[config.mk]
export PLATFORM = asap7
export DESIGN_NAME = uart_text_writer
export DESIGN_NICKNAME = d
export VERILOG_FILES = /design/src/rtl/uart_text_pkg.sv /design/src/rtl/uart_text_writer_cursor.sv /design/src/rtl/uart_text_writer.sv
export SDC_FILE = /design/constraint.sdc
export NUM_CORES = 1
export LEC_CHECK = 0
export BUFFER_PORTS_ARGS = -buffer_cell BUFx2_ASAP7_75t_R
export CAP_MARGIN = 20
export CORE_MARGIN = 3
export CORE_UTILIZATION = 23
export CORNER = TC
export CTS_BUF_LIST = BUFx4_ASAP7_75t_R
export DETAILED_ROUTE_END_ITERATION = 8
export SYNTH_ARGS = -nofsm -noshare
export SYNTH_HDL_FRONTEND = slang
export SYNTH_SLANG_ARGS = --single-unit
export TNS_END_PERCENT = 30
[constraint.sdc]
# times in ps, capacitances in fF
create_clock -name clk -period 623 [get_ports clk]
set_input_delay 124.6 -clock clk [delete_from_list [all_inputs] [get_ports clk]]
set_output_delay 124.6 -clock clk [all_outputs]
set_load 5 [all_outputs]
[src/rtl/uart_text_pkg.sv]
// Shared constants and encodings for the UART text writer.
// Imported by the cursor and the top-level writer.
package uart_text_pkg;

    localparam logic [7:0] ASCII_BS  = 8'h08;
    localparam logic [7:0] ASCII_LF  = 8'h0A;
    localparam logic [7:0] ASCII_FF  = 8'h0C;
    localparam logic [7:0] ASCII_CR  = 8'h0D;
    localparam logic [7:0] PRINT_MIN = 8'h20;
    localparam logic [7:0] PRINT_MAX = 8'h7E;

    typedef enum logic [1:0] {
        S_IDLE,
        S_WRITE_WRAP,
        S_FILL
    } state_e;

    typedef enum logic [2:0] {
        CUR_NONE,
        CUR_ADVANCE,
        CUR_NEWLINE,
        CUR_RETURN,
        CUR_BACK,
        CUR_HOME
    } cur_op_e;

    function automatic logic is_printable(input logic [7:0] b);
        return (b >= PRINT_MIN) && (b <= PRINT_MAX);
    endfunction

endpackage

[src/rtl/uart_text_writer_cursor.sv]
// Text cursor: row, column, row base and linear address kept in step
// by increments only, so no multiplier is needed.
module text_cursor
    import uart_text_pkg::*;
#(
    parameter int RAM_BITS = 13,
    parameter int NUM_COLS = 80,
    parameter int NUM_ROWS = 80,
    parameter int COL_BITS = 7,
    parameter int ROW_BITS = 7
) (
    input  logic                clk_i,
    input  logic                rst_i,
    input  cur_op_e             op_i,
    output logic [COL_BITS-1:0] col_o,
    output logic [ROW_BITS-1:0] row_o,
    output logic [RAM_BITS-1:0] addr_o,
    output logic [RAM_BITS-1:0] base_o,
    output logic [RAM_BITS-1:0] nl_base_o,
    output logic                last_col_o
);

    localparam logic [RAM_BITS-1:0] COLS_A  = RAM_BITS'(NUM_COLS);
    localparam logic [COL_BITS-1:0] COL_MAX = COL_BITS'(NUM_COLS - 1);
    localparam logic [ROW_BITS-1:0] ROW_MAX = ROW_BITS'(NUM_ROWS - 1);

    logic [COL_BITS-1:0] col_q, col_d;
    logic [ROW_BITS-1:0] row_q, row_d;
    logic [RAM_BITS-1:0] base_q, base_d;
    logic [RAM_BITS-1:0] addr_q, addr_d;
    logic                last_row;
    logic                wrap;

    assign last_row   = (row_q == ROW_MAX);
    assign last_col_o = (col_q == COL_MAX);
    assign nl_base_o  = last_row ? '0 : base_q + COLS_A;
    assign wrap       = (op_i == CUR_NEWLINE) ||
                        ((op_i == CUR_ADVANCE) && last_col_o);

    assign col_o  = col_q;
    assign row_o  = row_q;
    assign addr_o = addr_q;
    assign base_o = base_q;

    always_comb begin
        col_d  = col_q;
        row_d  = row_q;
        base_d = base_q;
        addr_d = addr_q;
        if (wrap) begin
            col_d  = '0;
            row_d  = last_row ? '0 : row_q + 1'b1;
            base_d = nl_base_o;
            addr_d = nl_base_o;
        end else begin
            unique case (op_i)
                CUR_ADVANCE: begin
                    col_d  = col_q + 1'b1;
                    addr_d = addr_q + 1'b1;
                end
                CUR_RETURN: begin
                    col_d  = '0;
                    addr_d = base_q;
                end
                CUR_BACK: begin
                    if (col_q != '0) begin
                        col_d  = col_q - 1'b1;
                        addr_d = addr_q - 1'b1;
                    end
                end
                CUR_HOME: begin
                    col_d  = '0;
                    row_d  = '0;
                    base_d = '0;
                    addr_d = '0;
                end
                default: ;
            endcase
        end
    end

    always_ff @(posedge clk_i or posedge rst_i) begin
        if (rst_i) begin
            col_q  <= '0;
            row_q  <= '0;
            base_q <= '0;
            addr_q <= '0;
        end else begin
            col_q  <= col_d;
            row_q  <= row_d;
            base_q <= base_d;
            addr_q <= addr_d;
        end
    end

endmodule

[src/rtl/uart_text_writer.sv]
// Terminal-style writer: UART bytes become character RAM writes at a
// hardware cursor, with LF/CR/BS/FF handling and row blanking.
module uart_text_writer
    import uart_text_pkg::*;
#(
    parameter int          RAM_BITS   = 13,
    parameter int          NUM_COLS   = 80,
    parameter int          NUM_ROWS   = 80,
    parameter int          COL_BITS   = 7,
    parameter int          ROW_BITS   = 7,
    parameter logic [7:0]  CLEAR_CHAR = 8'h20
) (
    input  logic                clk,
    input  logic                rst,
    input  logic [7:0]          uart_data,
    input  logic                uart_data_stb,
    output logic [RAM_BITS-1:0] ram_addr,
    output logic [7:0]          ram_data,
    output logic                ram_stb,
    output logic [COL_BITS-1:0] cursor_col,
    output logic [ROW_BITS-1:0] cursor_row,
    output logic                busy,
    output logic                overrun
);

    localparam logic [RAM_BITS-1:0] COLS_M1  = RAM_BITS'(NUM_COLS - 1);
    localparam logic [RAM_BITS-1:0] CELLS_M1 = RAM_BITS'(NUM_COLS * NUM_ROWS - 1);

    state_e              state_q;
    logic [RAM_BITS-1:0] fill_addr_q;
    logic [RAM_BITS-1:0] fill_rem_q;
    logic [RAM_BITS-1:0] ram_addr_q;
    logic [7:0]          ram_data_q;
    logic                ram_stb_q;
    logic                busy_q;
    logic                overrun_q;

    logic                accept;
    cur_op_e             op;
    logic [RAM_BITS-1:0] cur_addr;
    logic [RAM_BITS-1:0] cur_base;
    logic [RAM_BITS-1:0] nl_base;
    logic                last_col;

    assign accept = uart_data_stb && !busy_q;

    always_comb begin
        op = CUR_NONE;
        if (accept) begin
            if (is_printable(uart_data)) begin
                op = CUR_ADVANCE;
            end else begin
                unique case (uart_data)
                    ASCII_LF: op = CUR_NEWLINE;
                    ASCII_CR: op = CUR_RETURN;
                    ASCII_BS: op = CUR_BACK;
                    ASCII_FF: op = CUR_HOME;
                    default:  op = CUR_NONE;
                endcase
            end
        end
    end

    text_cursor #(
        .RAM_BITS (RAM_BITS),
        .NUM_COLS (NUM_COLS),
        .NUM_ROWS (NUM_ROWS),
        .COL_BITS (COL_BITS),
        .ROW_BITS (ROW_BITS)
    ) u_cursor (
        .clk_i      (clk),
        .rst_i      (rst),
        .op_i       (op),
        .col_o      (cursor_col),
        .row_o      (cursor_row),
        .addr_o     (cur_addr),
        .base_o     (cur_base),
        .nl_base_o  (nl_base),
        .last_col_o (last_col)
    );

    // The first clear of every fill is issued from the starting state,
    // so fill_rem_q counts the writes still to come after it.
    always_ff @(posedge clk or posedge rst) begin
        if (rst) begin
            state_q     <= S_IDLE;
            fill_addr_q <= '0;
            fill_rem_q  <= '0;
            ram_addr_q  <= '0;
            ram_data_q  <= '0;
            ram_stb_q   <= 1'b0;
            busy_q      <= 1'b0;
            overrun_q   <= 1'b0;
        end else begin
            ram_stb_q <= 1'b0;
            if (uart_data_stb && busy_q) begin
                overrun_q <= 1'b1;
            end
            unique case (state_q)
                S_IDLE: begin
                    unique case (op)
                        CUR_ADVANCE: begin
                            ram_stb_q  <= 1'b1;
                            ram_addr_q <= cur_addr;
                            ram_data_q <= uart_data;
                            if (last_col) begin
                                busy_q  <= 1'b1;
                                state_q <= S_WRITE_WRAP;
                            end
                        end
                        CUR_NEWLINE: begin
                            ram_stb_q   <= 1'b1;
                            ram_addr_q  <= nl_base;
                            ram_data_q  <= CLEAR_CHAR;
                            fill_addr_q <= nl_base + 1'b1;
                            fill_rem_q  <= COLS_M1;
                            busy_q      <= 1'b1;
                            state_q     <= S_FILL;
                        end
                        CUR_HOME: begin
                            ram_stb_q   <= 1'b1;
                            ram_addr_q  <= '0;
                            ram_data_q  <= CLEAR_CHAR;
                            fill_addr_q <= RAM_BITS'(1);
                            fill_rem_q  <= CELLS_M1;
                            busy_q      <= 1'b1;
                            state_q     <= S_FILL;
                        end
                        default: ;
                    endcase
                end
                S_WRITE_WRAP: begin
                    ram_stb_q   <= 1'b1;
                    ram_addr_q  <= cur_base;
                    ram_data_q  <= CLEAR_CHAR;
                    fill_addr_q <= cur_base + 1'b1;
                    fill_rem_q  <= COLS_M1;
                    state_q     <= S_FILL;
                end
                S_FILL: begin
                    if (fill_rem_q == '0) begin
                        busy_q  <= 1'b0;
                        state_q <= S_IDLE;
                    end else begin
                        ram_stb_q   <= 1'b1;
                        ram_addr_q  <= fill_addr_q;
                        ram_data_q  <= CLEAR_CHAR;
                        fill_addr_q <= fill_addr_q + 1'b1;
                        fill_rem_q  <= fill_rem_q - 1'b1;
                    end
                end
                default: state_q <= S_IDLE;
            endcase
        end
    end

    assign ram_addr = ram_addr_q;
    assign ram_data = ram_data_q;
    assign ram_stb  = ram_stb_q;
    assign busy     = busy_q;
    assign overrun  = overrun_q;

endmodule

Word level (Yosys, flattened, before mapping)
Cells that the tools add are included.

Flip-flop bits (word level): 92. Input port bits: 11. Output and inout bits: 38. Logic and storage cells: 106.

Muxes and demuxes: 38. $add $sub $neg: 10. Reduce and logical (&&, ||, !) cells: 24. Magnitude comparators: 2. Eq/ne operators: 20.

Operators by type and width (number): 13-bit case mux with 3 select lines (4); 13-bit two-way mux (8); 13-bit by 1-bit adder with 13-bit output, second input constant (4); 13-bit case mux with 2 select lines (2); 13-bit case mux with 4 select lines (1); 7-bit two-way mux (5); 8-bit by 4-bit == test with 1-bit output, second input constant (4); 13-bit by 1-bit subtractor with 13-bit output, second input constant (2); 8-bit case mux with 3 select lines (1); 7-bit case mux with 3 select lines (1); 8-bit case mux with 2 select lines (1); 7-bit by 1-bit adder with 7-bit output, second input constant (2); 7-bit == test, second input constant (2); 13-bit by 7-bit adder with 13-bit output, second input constant (1); 13-bit logical NOT (1); 3-bit case mux with 4 select lines (1); 3-bit AND reduction (4); 8-bit by 6-bit greater-or-equal comparator with 1-bit output, second input constant (1); 8-bit by 7-bit less-or-equal comparator with 1-bit output, second input constant (1); 8-bit two-way mux (1); 7-bit nonzero test (1); 7-bit by 1-bit subtractor with 7-bit output, second input constant (1); 3-bit by 2-bit == test with 1-bit output, second input constant (2); 3-bit == test, second input constant (2); other kinds (26) (41).

Logic depth before layout (Yosys ltp)
Depth in word-level cells: 9. Mapped depth: 15.

Hierarchy
Synthesis repeated with hierarchy kept, for this count alone.

Cells, all modules: 820. Area, all modules: 103.970 µm².

By module, submodules not included: uart_text_writer (area each 56.293 µm², cells each 447, seq. area each 19.333 µm², instances 1); text_cursor (area each 47.677 µm², cells each 373, seq. area each 15.163 µm², instances 1).

Worst setup path after synthesis
OpenSTA, ideal clock, no wires.

Path type: input to register. Start: in uart_data[1]. End: reg u_cursor.col_q[5] (netlist: u_cursor.col_o[5]). Data arrival time: 542.7 ps. Path buffers: 1. Setup slack: 60.8 ps. Stages: 15. Path through: BUFx2 AND4x1 NAND2x1 NAND3x1 INVx1 FAx1 INVx1 AND2x2 OR2x2 AO21x1 FAx1 XNOR2x2 OR4x1 AOI21x1 AO21x1.

Longest elaborated chain between the ends: 9.

Ends and longest elaborated chain: from (decl) (line uart_text_writer.sv:15) `input logic [7:0] uart_data,`; 8-bit by 6-bit greater-or-equal comparator with 1-bit output, or another cell as far along (line uart_text_pkg.sv:28) `return (b >= PRINT_MIN) && (b <= PRINT_MAX);`; 1-bit logical AND or 3-bit case mux with 4 select lines (tied branches) (line uart_text_pkg.sv:28, uart_text_writer.sv:53); 3-bit two-way mux (*) (line uart_text_writer.sv:50) `if (is_printable(uart_data)) begin`; 3-bit two-way mux (*) (line uart_text_writer.sv:49) `if (accept) begin`; 3-bit by 1-bit == test with 1-bit output (line uart_text_writer_cursor.sv:38, uart_text_writer_cursor.sv:56); 1-bit logical AND (line uart_text_writer_cursor.sv:38) `((op_i == CUR_ADVANCE) && last_col_o);`; 1-bit logical OR (line uart_text_writer_cursor.sv:37) `assign wrap = (op_i == CUR_NEWLINE) ||`; 3-bit by 1-bit != test with 1-bit output (no line) or 4-bit nonzero test (tied branches); 2-bit AND reduction (no line); to (signal assigned) (line uart_text_writer_cursor.sv:89) `col_q <= col_d;`; to (decl) (line uart_text_writer_cursor.sv:27) `logic [COL_BITS-1:0] col_q, col_d;`.

Every way passes the cells marked *; elsewhere a longest branch is shown, timed or not. A chain may end at the register's enable or synchronous reset.

Worst setup path after layout
Start: reg fill_rem_q[2]. End: reg fill_addr_q[1].

Longest elaborated chain between the ends: 3.

Ends and longest elaborated chain: from (decl) (line uart_text_writer.sv:31) `logic [RAM_BITS-1:0] fill_rem_q;`; from (signal assigned) (line uart_text_writer.sv:149) `fill_rem_q <= fill_rem_q - 1'b1;`; 13-bit logical NOT (line uart_text_writer.sv:141) `if (fill_rem_q == '0) begin`; 2-bit != test (no line); 3-bit AND reduction (no line); to (signal assigned) (line uart_text_writer.sv:115) `fill_addr_q <= nl_base + 1'b1;`; to (signal assigned) (line uart_text_writer.sv:136) `fill_addr_q <= cur_base + 1'b1;`; to (signal assigned) (line uart_text_writer.sv:148) `fill_addr_q <= fill_addr_q + 1'b1;`; to (decl) (line uart_text_writer.sv:30) `logic [RAM_BITS-1:0] fill_addr_q;`.

Every way passes these cells.

==> impl_results.rst <==
.. list-table::
   :header-rows: 1

   * - Metric
     - Value
   * - Post-synthesis sequential area ratio
     - around 33%
   * - Setup Buffers After CTS
     - 0
   * - Number of distinct library cell variants in the gate-level netlist after synthesis
     - 49
   * - Worst setup path class
     - flip-flop to flip-flop
   * - Horizontal extent of the die
     - 27.5 µm
   * - Cell count after synthesis
     - 810
   * - Maximum root-to-sink buffer count
     - 2
   * - Leakage dissipation
     - around 100 nW
   * - Wl on M2
     - 1060 µm
   * - Synth warn
     - 1
   * - ANT nets after route
     - 0
   * - Effective utilization at floorplan
     - 23.5%
   * - Via count
     - 8522
   * - Synth top area cells
     - DFFASRHQNx1_ASAP7_75t_R, OA21x2_ASAP7_75t_R, AO21x1_ASAP7_75t_R, XNOR2x2_ASAP7_75t_R, AND3x1_ASAP7_75t_R
   * - Wire length per cell after detailed routing
     - between 2 and 3 µm
   * - Pre-CTS setup slack
     - 68.6 ps
   * - Final worst path period need
     - 491 ps
   * - Fraction of post-synthesis cell area in the top cell type by area
     - 32.6%
   * - Maxcap violations
     - 0
   * - Total number of clock tree sinks
     - 91
   * - Maximum fanout along the worst path
     - 24
   * - CTS clock-pin slew for the worst setup and hold paths
     - ~34 ps
   * - Leading post-synthesis cells by instance count
     - INVx1_ASAP7_75t_R, DFFASRHQNx1_ASAP7_75t_R, AO21x1_ASAP7_75t_R, OA21x2_ASAP7_75t_R, AND3x1_ASAP7_75t_R
   * - Number of synthesized register bits
     - 91
   * - Required time at the worst-slack endpoint
     - between 600 and 700 ps
   * - Launching element type of the critical path
     - flip-flop
   * - Post-Route Utilization
     - about a quarter
   * - Worst IR drop on VDD
     - 1.54 mV
   * - Number of DRC markers after the initial detailed-route iteration
     - 264
   * - Buffer cell driving the clock tree root
     - BUFx4_ASAP7_75t_R
   * - Post-route setup TNS
     - 0 ps
   * - IO Pins
     - between 40 and 50
   * - Total detailed-routing wirelength
     - 2720 µm
   * - Nets@finish
     - between 900 and 1000
   * - Number of port buffers
     - 47
   * - Final max-slew violation count
     - 0
   * - Arrival time worst endpoint
     - 541 ps
   * - Diodes inserted
     - 0
   * - Deepest level of the CTS H-tree
     - 3
   * - Post-Syn Area per Cell
     - 0.131 µm²
   * - Placement row count
     - 78
   * - Headroom to the max-slew limit
     - 49.6%
   * - Synth Flop Type
     - DFFASRHQNx1_ASAP7_75t_R
   * - Clock skew
     - 5.95 ps
   * - Insertion delay to the later sink of the worst-skew pair
     - 72 ps
   * - Buffers and inverters on the worst path
     - 1
   * - Gpl congestion
     - approximately 0.56
   * - Cell class contributing the biggest share of worst-path delay
     - compound AO/OA/AOI/OAI gates
   * - Run status
     - finished clean
   * - Kind of path behind the tightest hold check
     - flip-flop to flip-flop
   * - Amount of wire on M4 after detailed routing
     - 253 µm
   * - Area inside the core boundary
     - between 400 and 500 µm²
   * - Share of async-settable or async-resettable flops after synthesis
     - 100%
   * - Setup WS post-layout
     - 132 ps
   * - GR Util All Layers
     - 4.18%
   * - First-pass GRT wire length
     - around 4100 µm
   * - Final-report hold violation count
     - 0
   * - Layout Cells excl Fill
     - between 1000 and 1500
   * - Area leader, netlist
     - DFFASRHQNx1_ASAP7_75t_R
   * - Fraction of layout cells with a size suffix above 1
     - between 20% and 30%
   * - Post-cts hold buffer count
     - 0
   * - Area added between synthesis and finish
     - 10.2%
   * - Die ar.
     - 754 µm²
   * - Placed Cells
     - 1063
   * - HPWL after detailed placement
     - 2030 µm
   * - Number of buffers added by the clock tree synthesis step
     - 9
   * - Critical Path Max Stage Delay
     - between 80 and 90 ps
   * - TritonCTS clock tree
     - built
   * - Via count of the first global-routing pass
     - 7249
   * - Largest net degree at the start of global routing
     - 57
   * - Area of the mapped netlist
     - 106 µm²
   * - Power per cell area
     - 3820 nW/µm²
   * - Detailed-routing iteration count for the pre-antenna-repair pass
     - 4
   * - Vias per std cell
     - 7.90
   * - Final period util
     - roughly four fifths
   * - Vertical die dimension
     - 27.5 µm
   * - Slowest-stage cell, CP
     - DFFASRHQNx1_ASAP7_75t_R
   * - Transition at the pin with the smallest max-transition slack
     - about 160 ps
   * - Most frequent cell after synthesis
     - INVx1_ASAP7_75t_R
   * - Sort of element at the end of the critical path
     - flip-flop
   * - Number of endpoints failing setup at the final stage
     - 0
   * - Residual overflow from global routing
     - 0
   * - Total length of routed M3 wires
     - 1350 µm
   * - DRC
     - 0
   * - Post-CTS Resized
     - 0
   * - Unrepaired setup endpoints after global routing
     - false
   * - Highest achievable clock rate
     - 2040 MHz
   * - Ordered cell list for the critical path
     - AND5x2, AND5x1, AND4x1, AO21x1, OA21x2, INVx4, OA211x2, AOI21x1
## path summary, 6_finish.rpt
| kind | startpoint | end | slack [ps] | cells past startpoint |
|---|---|---|---|---|
| setup / recovery | fill_rem_q[2]$_DFFE_PP0P_ | fill_addr_q[1]$_DFFE_PP0P_ | 132 | 8 |
| hold / removal | fill_rem_q[8]$_DFFE_PP0P_ | fill_rem_q[8]$_DFFE_PP0P_ | 57 | 1 |
| setup reg to reg | fill_rem_q[2]$_DFFE_PP0P_ | fill_addr_q[1]$_DFFE_PP0P_ | 132 | 8 |
| hold reg to reg | fill_rem_q[8]$_DFFE_PP0P_ | fill_rem_q[8]$_DFFE_PP0P_ | 57 | 1 |
| max in group asynchronous | rst | u_cursor.addr_o[10]$_DFFE_PP0P_ | 436 | 3 |
| min in group asynchronous | rst | fill_rem_q[8]$_DFFE_PP0P_ | 69 | 2 |
## logic make-up (layout without fill, tap and decap cells)
logic type / after synthesis / count (layout) / synth area share [%]
AOI/OAI and AO/OA: 269 / 269 / 29.4
and+or+nand+nor: 246 / 246 / 22.0
buffers and inverters: 158 / 181 / 9.09
DFF: 91 / 91 / 32.6
xor gates and xnor gates: 40 / 40 / 6.06
adders and majority gates: 4 / 4 / 0.771
other: 2 / 92 / 0.0826
## layout make-up
| class | instances | area (µm²) |
|---|---|---|
| multi-input cells | 559 | 61.7 |
| inverters | 101 | 4.49 |
| clock inverters | 7 | 1.47 |
| tie cells | 92 | 4.02 |
| well taps | 156 | 4.55 |
| clock buffers | 9 | 0.919 |
| repair buffers | 64 | 5.03 |
| fillers | 1970 | 334 |
| flip-flops and latches | 91 | 34.5 |
## through the flow
stage	hold WS (ps)	power, mW	instance area [µm²]
finish	56.5	0.446	117
global route	58.8	0.461	117
CTS	56.3	0.446	117
detailed placement	57.7	0.338	114
global placement	57.7	0.338	114
floorplan	54.2	0.318	110
## where the power goes
part / internal [mW] / total (mW) / switching (mW)
Clock: 0.0351 / 0.110 / 0.0746
Sequential: 0.139 / 0.170 / 0.0310
Combinational: 0.0872 / 0.166 / 0.0785
## worst reg2reg max path: cells and delay by family, from the launching register on
family | cells | stage delay [ps]
flops | 1 | 88
compound gates | 4 | 172
simple gates | 3 | 155
buf+inv | 1 | 55
## layer usage
metal / share of wire, % / global-route usage [%]
M7: 0 / 0
M6: 0 / 0
M5: 2.4 / 0.847
M4: 9.3 / 1.03
M3: 49 / 8.33
M2: 39 / 9.96
## flip-flops by register name, indices dropped and copies added (netlist names)
signal and cells:
overrun 1, state_q 2, u_cursor.addr_o 13, u_cursor.row_o 7, ram_addr 13, busy 1, fill_addr_q 13, u_cursor.base_o 13
ram_stb 1, ram_data 7, u_cursor.col_o 7, fill_rem_q 13
## layout by cell type, fill, tap and decap left out, types with 4 or more instances in the layout
master,count
AND2x2_ASAP7_75t_R,33
AND3x1_ASAP7_75t_R,51
AND4x1_ASAP7_75t_R,15
AND5x1_ASAP7_75t_R,14
AO21x1_ASAP7_75t_R,66
AO221x1_ASAP7_75t_R,23
AO22x1_ASAP7_75t_R,8
AO32x1_ASAP7_75t_R,25
AOI211x1_ASAP7_75t_R,5
AOI21x1_ASAP7_75t_R,15
BUFx2_ASAP7_75t_R,47
BUFx3_ASAP7_75t_R,15
BUFx4_ASAP7_75t_R,9
DFFASRHQNx1_ASAP7_75t_R,91
FAx1_ASAP7_75t_R,4
INVx1_ASAP7_75t_R,99
NAND2x1_ASAP7_75t_R,33
NOR2x1_ASAP7_75t_R,17
OA211x2_ASAP7_75t_R,12
OA21x2_ASAP7_75t_R,65
OA31x2_ASAP7_75t_R,4
OAI21x1_ASAP7_75t_R,17
OAI22x1_ASAP7_75t_R,15
OR2x2_ASAP7_75t_R,11
OR3x1_ASAP7_75t_R,40
OR4x1_ASAP7_75t_R,16
OR5x1_ASAP7_75t_R,6
TIEHIx1_ASAP7_75t_R,91
XNOR2x2_ASAP7_75t_R,34
XOR2x2_ASAP7_75t_R,6
Power figures use the tool's default switching activity.
